--- src/rtl/fifo_nibble_uart_tx.sv ---
// fifo_nibble_uart_tx
//   Drains words from the 4-bit circular FIFO and sends each one as an
//   asynchronous serial frame: start bit, DATA_W data bits (LSB first),
//   optional parity bit, stop bit. This block is the FIFO's only reader.
//
// Ports
//   clk         system clock, rising edge
//   reset       synchronous, active-high
//   enable      1 = allowed to start new frames (does not stop a frame in flight)
//   fifo_empty  FIFO empty flag
//   fifo_data   FIFO data_out, valid in the cycle pop=1
//   pop         FIFO read strobe, combinational, only ever high in IDLE
//   tx          registered serial line, idle high
//   busy        high for every cycle of a frame (START..STOP)
//   word_count  frames fully sent, wraps 255 -> 0
module fifo_nibble_uart_tx #(
  parameter int DATA_W       = 4,
  parameter int CLKS_PER_BIT = 4,
  parameter int PARITY_EN    = 1,
  parameter int PARITY_ODD   = 0
) (
  input  logic              clk,
  input  logic              reset,
  input  logic              enable,
  input  logic              fifo_empty,
  input  logic [DATA_W-1:0] fifo_data,
  output logic              pop,
  output logic              tx,
  output logic              busy,
  output logic [7:0]        word_count
);

  localparam int TW = $clog2(CLKS_PER_BIT);
  localparam int BW = (DATA_W > 1) ? $clog2(DATA_W) : 1;

  typedef enum logic [2:0] {
    S_IDLE, S_START, S_DATA, S_PARITY, S_STOP
  } state_e;

  state_e            state_q,  state_d;
  logic [DATA_W-1:0] shift_q,  shift_d;
  logic              parity_q, parity_d;
  logic [TW-1:0]     timer_q,  timer_d;
  logic [BW-1:0]     bit_q,    bit_d;
  logic              tx_q,     tx_d;
  logic              busy_q,   busy_d;
  logic [7:0]        wc_q,     wc_d;
  logic              last_tick;

  assign pop        = (state_q == S_IDLE) & enable & ~fifo_empty & ~reset;
  assign last_tick  = (timer_q == TW'(CLKS_PER_BIT - 1));
  assign tx         = tx_q;
  assign busy       = busy_q;
  assign word_count = wc_q;

  always_comb begin
    state_d  = state_q;
    shift_d  = shift_q;
    parity_d = parity_q;
    timer_d  = timer_q;
    bit_d    = bit_q;
    wc_d     = wc_q;

    if (state_q != S_IDLE)
      timer_d = last_tick ? '0 : timer_q + 1'b1;

    case (state_q)
      S_IDLE: begin
        if (pop) begin
          shift_d  = fifo_data;
          parity_d = (^fifo_data) ^ (PARITY_ODD != 0);
          timer_d  = '0;
          bit_d    = '0;
          state_d  = S_START;
        end
      end
      S_START: if (last_tick) state_d = S_DATA;
      S_DATA: begin
        if (last_tick) begin
          shift_d = shift_q >> 1;
          if (bit_q == BW'(DATA_W - 1)) begin
            bit_d   = '0;
            state_d = (PARITY_EN != 0) ? S_PARITY : S_STOP;
          end else begin
            bit_d = bit_q + 1'b1;
          end
        end
      end
      S_PARITY: if (last_tick) state_d = S_STOP;
      S_STOP: begin
        if (last_tick) begin
          state_d = S_IDLE;
          wc_d    = wc_q + 8'd1;
        end
      end
      default: state_d = S_IDLE;
    endcase
  end

  // tx and busy are derived from the *next* state so they are registered
  // (glitch-free) yet line up with the state they describe: tx falls the
  // cycle after pop, and busy covers exactly the frame's cycles.
  always_comb begin
    busy_d = (state_d != S_IDLE);
    case (state_d)
      S_START:  tx_d = 1'b0;
      S_DATA:   tx_d = shift_d[0];
      S_PARITY: tx_d = parity_d;
      default:  tx_d = 1'b1;
    endcase
  end

  always_ff @(posedge clk) begin
    if (reset) begin
      state_q  <= S_IDLE;
      shift_q  <= '0;
      parity_q <= 1'b0;
      timer_q  <= '0;
      bit_q    <= '0;
      tx_q     <= 1'b1;
      busy_q   <= 1'b0;
      wc_q     <= '0;
    end else begin
      state_q  <= state_d;
      shift_q  <= shift_d;
      parity_q <= parity_d;
      timer_q  <= timer_d;
      bit_q    <= bit_d;
      tx_q     <= tx_d;
      busy_q   <= busy_d;
      wc_q     <= wc_d;
    end
  end

endmodule

--- config.mk ---
export PLATFORM = ihp-sg13g2
export DESIGN_NAME = fifo_nibble_uart_tx
export DESIGN_NICKNAME = d
export VERILOG_FILES = /design/src/rtl/fifo_nibble_uart_tx.sv
export SDC_FILE = /design/constraint.sdc
export NUM_CORES = 1
export LEC_CHECK = 0
export BUFFER_PORTS_ARGS = -buffer_cell sg13g2_buf_2
export CELL_PAD_IN_SITES_DETAIL_PLACEMENT = 1
export CELL_PAD_IN_SITES_GLOBAL_PLACEMENT = 2
export CORE_MARGIN = 24
export CORE_UTILIZATION = 39
export CTS_BUF_LIST = sg13g2_buf_8
export CTS_CLUSTER_DIAMETER = 100
export DETAILED_ROUTE_END_ITERATION = 16
export PLACE_DENSITY = 0.87
export SETUP_SLACK_MARGIN = 0.1
export SYNTH_ARGS = -nofsm -noshare
export SYNTH_HDL_FRONTEND = slang
export SYNTH_SLANG_ARGS = --single-unit
--- constraint.sdc ---
create_clock -name clk -period 1.14 [get_ports clk]
set_input_delay 0 -clock clk [delete_from_list [all_inputs] [get_ports clk]]
set_output_delay 0 -clock clk [all_outputs]
set_load 0.05 [all_outputs]
--- ihp-sg13g2_excerpts/config.mk ---
# From ihp-sg13g2/config.mk (excerpt)
# A value set with ?= is a default, which the design's own settings replace.
export DONT_USE_CELLS += \
sg13g2_lgcp_1 \
sg13g2_sighold \
sg13g2_slgcp_1 \
sg13g2_dfrbp_2
export IO_PLACER_V ?= Metal2
export IO_PLACER_H ?= Metal3
export CORE_MARGIN ?= 17.5
export PLACE_DENSITY ?= 0.65
export MIN_ROUTING_LAYER    ?= Metal2
export MAX_ROUTING_LAYER    ?= Metal5
--- ihp-sg13g2_excerpts/tech.lef ---
# From ihp-sg13g2/lef/sg13g2_tech.lef (excerpt)
LAYER Metal1
  TYPE ROUTING ;
  DIRECTION HORIZONTAL ;
  PITCH 0.42 ;
  WIDTH 0.16 ;
END Metal1
LAYER Metal2
  TYPE ROUTING ;
  DIRECTION VERTICAL ;
  PITCH 0.48 ;
  WIDTH 0.20 ;
END Metal2
LAYER Metal3
  TYPE ROUTING ;
  DIRECTION HORIZONTAL ;
  PITCH 0.42 ;
  WIDTH 0.20 ;
END Metal3
LAYER Metal4
  TYPE ROUTING ;
  DIRECTION VERTICAL ;
  PITCH 0.48 ;
  WIDTH 0.20 ;
END Metal4
LAYER Metal5
  TYPE ROUTING ;
  DIRECTION HORIZONTAL ;
  PITCH 0.42 ;
  WIDTH 0.20 ;
END Metal5
# From ihp-sg13g2/lef/sg13g2_stdcell.lef (excerpt)
SITE CoreSite
  CLASS CORE ;
  SIZE 0.48 BY 3.78 ;
END CoreSite
--- ihp-sg13g2_excerpts/setRC.tcl ---
# From ihp-sg13g2/setRC.tcl (excerpt)
# Resistance in kohm and capacitance in pF, per um of wire. Final timing uses extracted values instead.
set_layer_rc -layer Metal2 -resistance 2.53519E-03 -capacitance 1.69121E-04
set_layer_rc -layer Metal3 -resistance 1.54329E-03 -capacitance 1.82832E-04
set_layer_rc -layer Metal4 -resistance 6.31424E-04 -capacitance 1.66454E-04
set_layer_rc -layer Metal5 -resistance 6.84051E-04 -capacitance 8.57431E-05
set_wire_rc -signal -resistance 2.07259E-03 -capacitance 1.73072E-04
set_wire_rc -clock -resistance 2.48603E-03 -capacitance 1.44812E-04
--- ihp-sg13g2_excerpts/cells.lib ---
/* Excerpt of the cell library that the flow read, with its values unchanged. Cells: for some kinds
   of gate, the type with the most total area after synthesis of the first run. Some cells of the
   worst setup path after synthesis of the first run are included. Some of that path's arcs have
   their delay table, with only the index points near the path's slews and loads. Other cells,
   attributes and tables are omitted. */
/* ihp-sg13g2/lib/sg13g2_stdcell_typ_1p20V_25C.lib */
library (sg13g2_stdcell_typ_1p20V_25C) {
  delay_model : table_lookup;
  capacitive_load_unit (1,pf);
  leakage_power_unit : "1pW";
  time_unit : "1ns";
  voltage_unit : "1V";
  nom_temperature : 25;
  nom_voltage : 1.2;
  operating_conditions (sg13g2_stdcell_typ_1p20V_25C) {
    process : 1;
    temperature : 25;
    voltage : 1.2;
  }
  lu_table_template (TIMING_DELAY_7x7ds1) {
    variable_1 : input_net_transition;
    variable_2 : total_output_net_capacitance;
  }
  cell (sg13g2_a21oi_2) {
    area : 14.5152;
    pin (Y) {
      direction : "output";
      function : "!((A1*A2)+B1)";
      timing () {
        related_pin : "A1";
        timing_sense : negative_unate;
        timing_type : combinational;
        cell_rise (TIMING_DELAY_7x7ds1) {
          index_1 ("0.0186, 0.0966");
          index_2 ("0.001, 0.0468");
          values ( \
            "0.0426892, 0.17852", \
            "0.0672979, 0.210893" \
          );
        }
      }
    }
    pin (A1) {
      direction : "input";
      capacitance : 0.00581304;
      rise_capacitance : 0.00575811;
      fall_capacitance : 0.00586796;
    }
    pin (A2) {
      direction : "input";
      capacitance : 0.00608028;
      rise_capacitance : 0.00617136;
      fall_capacitance : 0.0059892;
    }
    pin (B1) {
      direction : "input";
      capacitance : 0.00564011;
      rise_capacitance : 0.00578165;
      fall_capacitance : 0.00549856;
    }
  }
  cell (sg13g2_a22oi_1) {
    area : 10.8486;
    cell_leakage_power : 138.865;
    pin (Y) {
      direction : "output";
      function : "!((A1*A2)+(B1*B2))";
    }
    pin (A1) {
      direction : "input";
      capacitance : 0.00310361;
      rise_capacitance : 0.00308057;
      fall_capacitance : 0.00312665;
    }
    pin (A2) {
      direction : "input";
      capacitance : 0.00309569;
      rise_capacitance : 0.00314706;
      fall_capacitance : 0.00304433;
    }
    pin (B1) {
      direction : "input";
      capacitance : 0.00303787;
      rise_capacitance : 0.00317505;
      fall_capacitance : 0.0029007;
    }
    pin (B2) {
      direction : "input";
      capacitance : 0.00301539;
      rise_capacitance : 0.00307879;
      fall_capacitance : 0.002952;
    }
  }
  cell (sg13g2_buf_4) {
    area : 14.5152;
    pin (X) {
      direction : "output";
      function : "A";
      timing () {
        related_pin : "A";
        timing_sense : positive_unate;
        timing_type : combinational;
        cell_rise (TIMING_DELAY_7x7ds1) {
          index_1 ("0.0966, 0.174, 0.3294, 0.6408");
          index_2 ("0.001, 0.0936");
          values ( \
            "0.112562, 0.189354", \
            "0.142069, 0.221334", \
            "0.186016, 0.270647", \
            "0.250398, 0.343617" \
          );
        }
      }
    }
    pin (A) {
      direction : "input";
      capacitance : 0.00370215;
      rise_capacitance : 0.0038592;
      fall_capacitance : 0.00354511;
    }
  }
  cell (sg13g2_dfrbpq_1) {
    area : 48.9888;
    cell_leakage_power : 510.516;
    pin (Q) {
      direction : "output";
      function : "IQ";
      timing () {
        related_pin : "CLK";
        timing_sense : non_unate;
        timing_type : rising_edge;
        cell_fall (TIMING_DELAY_7x7ds1) {
          index_1 ("0.0186, 0.0966, 0.174");
          index_2 ("0.001, 0.0234, 0.039");
          values ( \
            "0.154285, 0.209118, 0.243731", \
            "0.191894, 0.246853, 0.281603", \
            "0.217177, 0.272107, 0.306819" \
          );
        }
      }
    }
    pin (CLK) {
      direction : "input";
      capacitance : 0.00276968;
      rise_capacitance : 0.00296935;
      fall_capacitance : 0.00253673;
    }
    pin (D) {
      direction : "input";
      capacitance : 0.00141962;
      rise_capacitance : 0.00140953;
      fall_capacitance : 0.00142972;
    }
    pin (RESET_B) {
      direction : "input";
      capacitance : 0.00508666;
      rise_capacitance : 0.00509659;
      fall_capacitance : 0.00507838;
    }
    ff (IQ,IQN) {
      clear : "RESET_B'";
      clocked_on : "CLK";
      next_state : "D";
    }
  }
  cell (sg13g2_nand2_1) {
    area : 7.2576;
    cell_leakage_power : 81.2456;
    pin (Y) {
      direction : "output";
      function : "!(A*B)";
    }
    pin (A) {
      direction : "input";
      capacitance : 0.00288593;
      rise_capacitance : 0.00292764;
      fall_capacitance : 0.00284422;
    }
    pin (B) {
      direction : "input";
      capacitance : 0.00297812;
      rise_capacitance : 0.00309603;
      fall_capacitance : 0.0028602;
    }
  }
  cell (sg13g2_nor2_1) {
    area : 7.2576;
    cell_leakage_power : 82.9235;
    pin (Y) {
      direction : "output";
      function : "!(A+B)";
    }
    pin (A) {
      direction : "input";
      capacitance : 0.00304068;
      rise_capacitance : 0.00301218;
      fall_capacitance : 0.00306918;
    }
    pin (B) {
      direction : "input";
      capacitance : 0.00291906;
      rise_capacitance : 0.00299277;
      fall_capacitance : 0.00284534;
    }
  }
  cell (sg13g2_nor4_2) {
    area : 21.7728;
    pin (Y) {
      direction : "output";
      function : "!(A+B+C+D)";
      timing () {
        related_pin : "D";
        timing_sense : negative_unate;
        timing_type : combinational;
        cell_rise (TIMING_DELAY_7x7ds1) {
          index_1 ("0.0186, 0.0966");
          index_2 ("0.001, 0.0468");
          values ( \
            "0.0622659, 0.339914", \
            "0.0865372, 0.365531" \
          );
        }
      }
    }
    pin (A) {
      direction : "input";
      capacitance : 0.00575888;
      rise_capacitance : 0.00569235;
      fall_capacitance : 0.0058254;
    }
    pin (B) {
      direction : "input";
      capacitance : 0.00571716;
      rise_capacitance : 0.00569981;
      fall_capacitance : 0.0057345;
    }
    pin (C) {
      direction : "input";
      capacitance : 0.00567206;
      rise_capacitance : 0.00570015;
      fall_capacitance : 0.00564397;
    }
    pin (D) {
      direction : "input";
      capacitance : 0.00553397;
      rise_capacitance : 0.00571868;
      fall_capacitance : 0.00534926;
    }
  }
  cell (sg13g2_xnor2_1) {
    area : 14.5152;
    cell_leakage_power : 194.767;
    pin (Y) {
      direction : "output";
      function : "!(A^B)";
    }
    pin (A) {
      direction : "input";
      capacitance : 0.00562179;
      rise_capacitance : 0.00565498;
      fall_capacitance : 0.0055886;
    }
    pin (B) {
      direction : "input";
      capacitance : 0.00508831;
      rise_capacitance : 0.00510961;
      fall_capacitance : 0.00506701;
    }
  }
}
-- Use of the excerpt's cells after synthesis of the first run
- instances and area (library cell ; number ; area (um^2)):
    dfrbpq_1 ; 22 ; 1077.8
    nor2_1 ; 15 ; 108.9
    xnor2_1 ; 7 ; 101.6
    a22oi_1 ; 6 ; 65.1
    nand2_1 ; 7 ; 50.8
    nor4_2 ; 1 ; 21.8
    a21oi_2 ; 1 ; 14.5
    buf_4 ; 1 ; 14.5
    other types (20) ; 54 ; 560.6
    all cells ; 114 ; 2015.6

-- Slew, load and delay along the worst setup path after synthesis of the first run
OpenSTA, ideal clock, no wires.
- kind: reg2reg
- clock arrival at the launching flip-flop: 0.0000 ns
- arcs (library cell ; timing arc ; edges ; input slew (ns) ; fanout ; load capacitance (pF) ; arc delay (ns) ; arrival at the output (ns)):
    dfrbpq_1 ; CLK to Q ; rise to fall ; 0.0000 ; 7 ; 0.0216 ; 0.1957 ; 0.1957
    or3_2 ; B to X ; fall to fall ; 0.0735 ; 3 ; 0.0133 ; 0.2069 ; 0.4026
    nor4_2 ; D to Y ; fall to rise ; 0.0571 ; 4 ; 0.0157 ; 0.1636 ; 0.5662
    buf_4 ; A to X ; rise to rise ; 0.1932 ; 10 ; 0.0785 ; 0.2144 ; 0.7805
    a22oi_1 ; A2 to Y ; rise to fall ; 0.0962 ; 1 ; 0.0059 ; 0.1006 ; 0.8811
    a21oi_2 ; A1 to Y ; fall to rise ; 0.0775 ; 1 ; 0.0014 ; 0.0625 ; 0.9436
- data arrival time: 0.9436 ns
- data required time: 1.0156 ns
- setup slack: 0.0720 ns

==> flow_summary_export.csv, run 1 <==
group,metric,value,unit
worst_setup_path,worstSetupPathType,"flip-flop to flip-flop",
worst_setup_path,worst_r2r_path_depth,6,
power,finalPower,1.69,mW
worst_setup_path,r2r-start,"state_q[0]$_SDFF_PP0_",
final_layout,final_layout_size_suffix_gt1_frac,0.247,
floorplanning,die_w,120,um
sta,drv_slew,0,
run_status,status,"finished, final reports clean",
clock_tree,cts_tree,"built",
power,ir_worst_vdd,0.00614,V
final_layout,syn2layout_area_growth,32.4,%
drt,first_pass_iters,4,
final_layout,nets,189,
hold_path,holdCritPathClass,"primary input to flip-flop",
sta,fin_skew,0.00311,ns
worst_setup_path,cp.required,1.17,ns
logic_synthesis,synth_cells,114,
sta,tightest_slew,0.188,ns
worst_setup_path,crit_family,"simple AND/OR/NAND/NOR gates",
logic_synthesis,synth_area_per_cell,17.7,um2
hold_path,holdPathStages,3,
drt,ant_nets,0,
grt,grtUsageTotal,0.0412,
grt,antenna_found_initial,0,
clock_tree,clock-sinks,22,
clock_tree,ctsRootBufferMaster,"buf_8",
floorplanning,fp-row-count,18,
hold_path,min_from,"fifo_data[0]",
drt,vias,929,
power,p_leak,133,nW
floorplanning,start_util,0.414,
sta,slew-limit-headroom,0.925,
final_layout,final_common_cell,"buf_2",
clock_tree,clock_path_buffers,2,
logic_synthesis,synth_seq_cells,22,
clock_tree,clk_pin_slew,0.03,ns
sta,min_period_over_period,0.910,
drt,wl_per_cell,22.0,um
floorplanning,dieArea,14400,um2
sta,period_needed,1.04,ns
sta,rsz0062_at_grt,"true",
job,cap_violations,0,
floorplanning,io_pins,19,
worst_setup_path,slowest_delay,0.24,ns
worst_setup_path,endpoint_kind,"flip-flop",
sta,hold_violations,0,
drt,dr.first_iter.drc_count,89,
place,port_buffers,18,
logic_synthesis,yosys_warnings,1,
worst_setup_path,cp_slowest_cell,"and4_2",
sta,drv_fanout,0,
worst_setup_path,path_buf_inv,1,
drt,wl_metal2,2510,um
power,power_density,635,nW/um2
clock_tree,cts_buffers,5,
sta,clock.fmax,964,MHz
worst_setup_path,critPathLaunchType,"flip-flop",
final_layout,post-route-cell-area,2670,um2
drt,wl_metal4,46,um
worst_setup_path,path_cells,"buf_8, nor2_2, and4_2, nand4_1, xnor2_1, and2_1",
grt,grt_pass1_wl,6420,um
drt,routed_wl,4000,um
place,dp_hpwl,2910,um
worst_setup_path,cp_max_fo,7,
logic_synthesis,ys_seq_area_frac,0.535,
clock_tree,cts.hold.buffers_added,0,
floorplanning,nWellTaps,0,
final_layout,antenna_cells,0,
drt,route.detailed.drc,0,
drt,routed_via_density,5.10,
place,placed_area,2390,um2
floorplanning,dieHeight,120,um
clock_tree,clock_latency,0.14,ns
worst_setup_path,rrSetupSlack,0.10,ns
logic_synthesis,netlist_area,2020,um2
logic_synthesis,ys_types,28,
grt,grt_max_degree,9,
sta,tns,0,ns
worst_setup_path,cp.arrival,1.07,ns
sta,setup_viol,0,
final_layout,fin_cells,182,
place,gp_congestion,0.476,
drt,route.metal3.wl,1440,um
grt,grt_overflow,0,
clock_tree,htreeDepth,2,
hold_path,holdPathEnd,"shift_q[0]$_SDFF_PP0_",
floorplanning,core,4870,um2
place,placed_cells,162,
final_layout,final_cell_mix,"buf_2 (23), tiehi (22), buf_1 (19)",
grt,grt_pass1_vias,997,
worst_setup_path,r2r_end,"word_count[7]$_SDFFE_PP0P_",
[cell families (layout without fill, tap and decap cells)]
family,count (synthesis),after routing,share of synthesized area
AO/OA/AOI/OAI,17,17,0.0872
AND/OR/NAND/NOR,50,50,0.230
XOR/XNOR,14,14,0.101
other,1,22,0.00360
buffers and inverters,9,56,0.0342
flip-flops,22,22,0.535
multiplexers,1,1,0.00900
[worst max path at each step]
stage                     slack (ns)                       start                    endpoint  cells after the start
after floorplan                 0.11  word_count[4]$_SDFFE_PP0P_  word_count[7]$_SDFFE_PP0P_                      5
after global placement          0.02       state_q[0]$_SDFF_PP0_  word_count[7]$_SDFFE_PP0P_                      6
after detailed placement      -0.001       state_q[0]$_SDFF_PP0_  word_count[7]$_SDFFE_PP0P_                      6
after CTS                       0.09       state_q[1]$_SDFF_PP0_               tx$_SDFF_PP1_                      6
after global routing            0.03       state_q[2]$_SDFF_PP0_               tx$_SDFF_PP1_                      6
final                           0.10       state_q[0]$_SDFF_PP0_  word_count[7]$_SDFFE_PP0P_                      6
[worst register-to-register path, stage by stage (launching register included)]
cell and delay [ns]:
dfrbpq_2 0.19, buf_8 0.08, nor2_2 0.07, and4_2 0.24
nand4_1 0.15, xnor2_1 0.10, and2_1 0.09
[timing repair]
| item | 4_1_cts | 5_1_grt |
|---|---|---|
| gates cloned | 0 | 0 |
| endpoints found under the hold margin | 0 | 0 |
| setup endpoints to repair | 15 | 16 |
| pin swaps | 12 | 13 |
| gates resized for setup | 10 | 5 |
| setup buffers | 6 | 6 |
[metrics by stage]
stage                     hold WS, ns  utilization  setup slack, ns
after floorplan                 0.110            -            0.106
after global placement          0.194        0.491           0.0233
after detailed placement        0.196        0.491         -0.00132
after CTS                      0.0371        0.532           0.0864
after global routing           0.0332        0.548           0.0308
final                          0.0429        0.548            0.102
[layout make-up]
class	count	area [um2]
multi-input combinational	82	871
inverter	4	21.8
fill	336	2200
clock inverter	3	16.3
tie	22	160
sequential	22	1090
timing repair buffer	44	394
clock buffer	5	118
[routing by layer]
| metal | vias up | GRT usage | part of all wire |
|---|---|---|---|
| Metal5 | - | 0 | 0 |
| Metal4 | 0 | 0 | 0.012 |
| Metal3 | 13 | 0.0580 | 0.36 |
| Metal2 | 397 | 0.114 | 0.63 |
| Metal1 | 519 | - | - |
[report_power, final]
group	internal (mW)	switching (mW)
sequential	1.06	0.00628
clock	0.331	0.207
combinational	0.0367	0.0514
total	1.43	0.265
[flip-flops by register name (all words and copies together), names as in the netlist]
register / flops
busy: 1
tx: 1
parity_q: 1
state_q: 3
word_count: 8
shift_q: 4
bit_q: 2
timer_q: 2
[synth_stat cells]
cell      instances  area, um2
inv_1             4       21.8
nor3_2            1       16.3
nor2_2            2       21.8
and2_1            5       45.4
nand2b_1          1       9.07
buf_2             2       18.1
and4_1            2       29.0
or3_2             1       14.5
dfrbpq_1         22       1080
mux2_1            1       18.1
a22oi_1           6       65.1
nor2b_1           2       18.1
buf_4             1       14.5
nor2_1           15        109
xnor2_1           7        102
nand3_1           4       36.3
tiehi             1       7.26
o21ai_1           4       36.3
buf_1             2       14.5
nor4_2            1       21.8
nor3_1            4       36.3
nand2_1           7       50.8
a21oi_2           1       14.5
and3_1            1       12.7
xor2_1            7        102
nand4_1           4       43.5
a221oi_1          1       14.5
a21oi_1           5       45.4
Power figures use the tool's default switching activity.
==> run 2: changes to the inputs <==
--- a/config.mk
+++ b/config.mk
@@ -6,6 +6,7 @@
 export NUM_CORES = 1
 export LEC_CHECK = 0
 export BUFFER_PORTS_ARGS = -buffer_cell sg13g2_buf_2
+export CAP_MARGIN = 20
 export CELL_PAD_IN_SITES_DETAIL_PLACEMENT = 1
 export CELL_PAD_IN_SITES_GLOBAL_PLACEMENT = 2
 export CORE_MARGIN = 24
@@ -14,6 +15,7 @@
 export CTS_CLUSTER_DIAMETER = 100
 export DETAILED_ROUTE_END_ITERATION = 16
 export PLACE_DENSITY = 0.87
+export RECOVER_POWER = 50
 export SETUP_SLACK_MARGIN = 0.1
 export SYNTH_ARGS = -nofsm -noshare
 export SYNTH_HDL_FRONTEND = slang
==> run 2 against run 1 <==
Sequential cell count is the same. Clock power is essentially flat. Cell area shrank 0.68%. Critical endpoint unchanged. Global-route usage is the same. Largest cell class unchanged. Sequential share of layout area grew 0.28 points. Clock skew is essentially flat. First-iteration DRC count grew 1.1%. Worst hold slack is essentially flat. Non-clock buffer count is the same. Utilization shrank 0.37 points.
==> flow_summary_export.csv, run 2 (same netlist as run 1, synthesis figures left out) <==
group,metric,value,unit
run_status,status,"finished, final reports clean",
grt,grt_pass1_vias,997,
drt,routed_wl,3990,um
drt,route.metal3.wl,1440,um
sta,period_needed,1.04,ns
grt,grt_overflow,0,
power,ir_worst_vdd,0.00614,V
sta,hold_violations,0,
sta,fin_skew,0.00306,ns
clock_tree,cts_tree,"built",
place,place_ws,-0.00132,ns
power,finalPower,1.69,mW
clock_tree,cts_buffers,5,
drt,first_pass_iters,4,
worst_setup_path,slowest_delay,0.24,ns
grt,grtUsageTotal,0.0412,
final_layout,syn2layout_area_growth,31.5,%
sta,rsz0062_at_grt,"true",
worst_setup_path,endpoint_kind,"flip-flop",
job,cap_violations,0,
worst_setup_path,r2r_end,"word_count[7]$_SDFFE_PP0P_",
floorplanning,dieHeight,120,um
final_layout,final_layout_size_suffix_gt1_frac,0.192,
floorplanning,start_util,0.414,
floorplanning,fp-row-count,18,
floorplanning,io_pins,19,
sta,clock.fmax,965,MHz
sta,tns,0,ns
drt,wl_per_cell,21.9,um
final_layout,antenna_cells,0,
hold_path,min_from,"fifo_data[0]",
clock_tree,htreeDepth,2,
worst_setup_path,cp.arrival,1.07,ns
grt,antenna_found_initial,0,
sta,min_period_over_period,0.909,
worst_setup_path,path_cells,"buf_8, nor2_2, and4_2, nand4_1, xnor2_1, and2_1",
final_layout,fin_util,0.545,
final_layout,fillers,334,
hold_path,holdCritPathClass,"primary input to flip-flop",
sta,tightest_slew,0.225,ns
worst_setup_path,critPathLaunch,"state_q[0]$_SDFF_PP0_",
sta,slew-limit-headroom,0.910,
clock_tree,clock_latency,0.14,ns
worst_setup_path,rrSetupSlack,0.10,ns
drt,dr.first_iter.drc_count,90,
sta,worst_slack,0.103,ns
worst_setup_path,cp_max_fo,7,
worst_setup_path,cp.required,1.17,ns
sta,setup_viol,0,
drt,wl_metal2,2500,um
final_layout,largest_reg_flops,8,
place,dp_hpwl,2910,um
drt,routed_via_density,5.09,
hold_path,holdPathStages,3,
floorplanning,die_w,120,um
floorplanning,dieArea,14400,um2
worst_setup_path,r2r-start,"state_q[0]$_SDFF_PP0_",
grt,grt_max_degree,9,
grt,grt_pass1_wl,6420,um
drt,route.detailed.drc,0,
final_layout,nets,189,
hold_path,holdPathEnd,"shift_q[0]$_SDFF_PP0_",
floorplanning,core,4870,um2
final_layout,final_cell_mix,"buf_1 (29), tiehi (22), dfrbpq_1 (16)",
floorplanning,nWellTaps,0,
clock_tree,clk_pin_slew,0.03,ns
sta,drv_fanout,0,
clock_tree,clock-sinks,22,
drt,wl_metal4,46,um
place,port_buffers,18,
clock_tree,ctsRootBufferMaster,"buf_8",
drt,vias,927,
final_layout,final_common_cell,"buf_1",
power,power_density,639,nW/um2
place,gp_congestion,0.476,
drt,ant_nets,0,
sta,hold_slack,0.0431,ns
worst_setup_path,worstSetupPathType,"flip-flop to flip-flop",
worst_setup_path,critPathLaunchType,"flip-flop",
sta,drv_slew,0,
worst_setup_path,worst_r2r_path_depth,6,
worst_setup_path,cp_slowest_cell,"and4_2",
power,p_leak,134,nW
clock_tree,clock_path_buffers,2,
## run 2: cell types whose count changed in the layout (fill, tap and decap cells not counted)
cell	delta
buf_2	-10
buf_1	+10
## run 2: worst max-delay path: cells and delay by family, from the launching register on
kind                      cells  cell delay [ns]
and+or+nand+nor               4             0.55
DFF                           1             0.19
xor gates and xnor gates      1             0.10
buffers and inverters         1             0.08
## run 2: worst max-delay path by stage
stage / end / slack [ns]
final: word_count[7]$_SDFFE_PP0P_ / 0.10
after CTS: tx$_SDFF_PP1_ / 0.09
after global routing: tx$_SDFF_PP1_ / 0.03
after floorplan: word_count[7]$_SDFFE_PP0P_ / 0.11
after detailed placement: word_count[7]$_SDFFE_PP0P_ / -0.001
after global placement: word_count[7]$_SDFFE_PP0P_ / 0.02
## run 2: layout make-up
class | count | area (um2) | area share
clock inverter | 3 | 16.3 | 0.00616
inverter | 4 | 21.8 | 0.00821
multi-input combinational | 82 | 871 | 0.329
timing repair buffer | 44 | 376 | 0.142
tie | 22 | 160 | 0.0602
clock buffer | 5 | 118 | 0.0445
sequential | 22 | 1090 | 0.411
## run 2: where the power goes
part           switching, mW  internal, mW
clock                  0.207         0.331
combinational         0.0514        0.0359
sequential           0.00625          1.06
total                  0.265          1.43
## run 2: timing repair
action | 4_1_cts | 5_1_grt
setup buffers | 6 | 6
setup endpoints to repair | 15 | 16
resized for setup | 10 | 5
pin swaps | 12 | 13
hold buffers | 0 | 0
## run 2: metrics by stage
stage               cells  cell area [um2]
floorplan             135             2180
global placement      162             2390
detailed placement    162             2390
CTS                   176             2590
global route          182             2650
finish                182             2650
## run 2: layer usage
metal / part of all wire / GRT usage / vias up
Metal1: - / - / 520
Metal2: 0.63 / 0.114 / 394
Metal3: 0.36 / 0.0580 / 13
Metal4: 0.012 / 0 / 0
Metal5: 0 / 0 / -
==> run 3: changes to the inputs <==
--- a/config.mk
+++ b/config.mk
@@ -5,16 +5,17 @@
 export SDC_FILE = /design/constraint.sdc
 export NUM_CORES = 1
 export LEC_CHECK = 0
+export ABC_CLOCK_PERIOD_IN_PS = 900
 export BUFFER_PORTS_ARGS = -buffer_cell sg13g2_buf_2
 export CAP_MARGIN = 20
 export CELL_PAD_IN_SITES_DETAIL_PLACEMENT = 1
 export CELL_PAD_IN_SITES_GLOBAL_PLACEMENT = 2
 export CORE_MARGIN = 24
-export CORE_UTILIZATION = 39
+export CORE_UTILIZATION = 35
 export CTS_BUF_LIST = sg13g2_buf_8
 export CTS_CLUSTER_DIAMETER = 100
 export DETAILED_ROUTE_END_ITERATION = 16
-export PLACE_DENSITY = 0.87
+export PLACE_DENSITY = 0.82
 export RECOVER_POWER = 50
 export SETUP_SLACK_MARGIN = 0.1
 export SYNTH_ARGS = -nofsm -noshare
==> constraint.sdc (replaced) <==
create_clock -name clk -period 0.9 [get_ports clk]
set_input_delay 0 -clock clk [delete_from_list [all_inputs] [get_ports clk]]
set_output_delay 0 -clock clk [all_outputs]
set_load 0.05 [all_outputs]
==> run 3 against run 2 <==
The run now ends with negative setup slack unresolved. Cell area rose by 9.7%. Clock-buffer cell count did not move. Global-route usage fell by 0.22 points. Power rose by 28%. Critical path type unchanged. Highest routed layer unchanged.
==> flow_summary_export.csv, run 3 (same netlist as run 1, synthesis figures left out) <==
group,metric,value,unit
floorplanning,fp-row-count,19,
worst_setup_path,critPathLaunch,"state_q[0]$_SDFF_PP0_",
worst_setup_path,cp.arrival,1.10,ns
sta,min_period_over_period,1.19,
clock_tree,htreeDepth,2,
worst_setup_path,rrSetupSlack,-0.17,ns
drt,wl_per_cell,22.8,um
worst_setup_path,critPathLaunchType,"flip-flop",
final_layout,post-route-cell-area,2910,um2
worst_setup_path,r2r_end,"shift_q[3]$_SDFFE_PP0P_",
power,p_leak,153,nW
sta,drv_fanout,0,
floorplanning,io_pins,19,
power,power_density,746,nW/um2
place,port_buffers,18,
place,dp_hpwl,3310,um
clock_tree,clock_path_buffers,2,
drt,wl_metal4,68,um
drt,first_pass_iters,5,
power,ir_worst_vdd,0.00320,V
place,place_ws,-0.156,ns
floorplanning,nWellTaps,0,
clock_tree,cts_tree,"built",
drt,routed_wl,4540,um
sta,setup_viol,21,
sta,fin_skew,0.00197,ns
clock_tree,cts.hold.buffers_added,0,
drt,route.detailed.drc,0,
drt,route.metal3.wl,1550,um
hold_path,holdPathStages,3,
grt,grtUsageTotal,0.0390,
grt,grt_max_degree,9,
sta,period_needed,1.07,ns
sta,slew-limit-headroom,0.910,
worst_setup_path,cp.required,0.92,ns
floorplanning,dieArea,15300,um2
drt,vias,1014,
sta,worst_slack,-0.174,ns
worst_setup_path,r2r-start,"state_q[0]$_SDFF_PP0_",
run_status,violations,"negative setup slack",
sta,drv_slew,0,
drt,dr.first_iter.drc_count,43,
place,gp_congestion,0.474,
worst_setup_path,worst_r2r_path_depth,7,
sta,hold_violations,0,
final_layout,nets,206,
sta,hold_slack,0.0444,ns
worst_setup_path,endpoint,"shift_q[3]$_SDFFE_PP0P_",
place,placed_area,2510,um2
worst_setup_path,cp_max_fo,5,
final_layout,final_cell_mix,"buf_1 (33), tiehi (22), buf_2 (21)",
final_layout,final_layout_size_suffix_gt1_frac,0.271,
worst_setup_path,worstSetupPathType,"flip-flop to flip-flop",
sta,clock.fmax,931,MHz
final_layout,final_common_cell,"buf_1",
grt,antenna_found_initial,0,
run_status,status,"finished with violations",
drt,ant_nets,0,
grt,grt_overflow,0,
clock_tree,clock-sinks,22,
final_layout,fin_cells,199,
drt,wl_metal2,2910,um
sta,rsz0062_at_grt,"true",
floorplanning,core,5450,um2
final_layout,antenna_cells,0,
final_layout,largest_reg_flops,8,
floorplanning,start_util,0.370,
worst_setup_path,endpoint_kind,"flip-flop",
drt,routed_via_density,5.10,
clock_tree,cts_buffers,5,
final_layout,syn2layout_area_growth,44.3,%
grt,grt_pass1_wl,6600,um
hold_path,holdCritPathClass,"primary input to flip-flop",
job,cap_violations,0,
floorplanning,dieHeight,124,um
place,placed_cells,175,
sta,tightest_slew,0.225,ns
grt,grt_pass1_vias,1031,
clock_tree,ctsRootBufferMaster,"buf_8",
clock_tree,clk_pin_slew,0.03,ns
floorplanning,die_w,124,um
clock_tree,clock_latency,0.14,ns
==> run 3: final cells by class <==
class / count / area [um2]
clock buffer: 5 / 118
fill: 386 / 2540
sequential: 22 / 1090
clock inverter: 3 / 16.3
timing repair buffer: 61 / 608
tie: 22 / 160
inverter: 4 / 21.8
multi-input combinational: 82 / 893
==> run 3: metrics by stage <==
step           power, mW   util  TNS (ns)
6_report            2.17  0.534     -2.12
5_1_grt             2.24  0.534     -3.76
4_1_cts             2.16  0.504     -2.32
3_5_place_dp        1.47  0.460     -2.00
3_3_place_gp        1.46  0.460     -1.37
2_1_floorplan       1.43      -    -0.845
==> run 3: layer usage <==
metal,vias to the layer above,GRT usage,share of wire
Metal2,450,0.113,0.64
Metal1,555,-,-
Metal4,0,0,0.015
Metal3,9,0.0510,0.34
Metal5,-,0,0
==> run 3: repair_timing <==
item                                    4_1_cts  5_1_grt
setup buffers                                 7        9
resized for setup                            13       14
pin swaps                                    23        9
endpoints found under the hold margin         0        0
endpoints found under the setup margin       22       23
==> run 3: worst min path at each step <==
stage                            start                     to  slack, ns
after floorplan           fifo_data[0]  shift_q[0]$_SDFF_PP0_       0.11
after global placement    fifo_data[0]  shift_q[0]$_SDFF_PP0_       0.20
after detailed placement  fifo_data[0]  shift_q[0]$_SDFF_PP0_       0.20
after CTS                 fifo_data[0]  shift_q[0]$_SDFF_PP0_       0.04
after global routing      fifo_data[0]  shift_q[0]$_SDFF_PP0_       0.05
final                     fifo_data[0]  shift_q[0]$_SDFF_PP0_       0.04
==> run 3: power by group <==
part | switching (mW) | internal [mW]
Combinational | 0.0758 | 0.0614
Clock | 0.263 | 0.420
Sequential | 0.00549 | 1.34
Total | 0.345 | 1.83
==> run 3: critical path, stage by stage, from the launching register on <==
cell,delay [ns]
dfrbpq_2,0.19
or3_2,0.20
nor4_2,0.15
buf_2,0.15
nor2_2,0.04
buf_4,0.09
a22oi_1,0.08
nor2_1,0.05
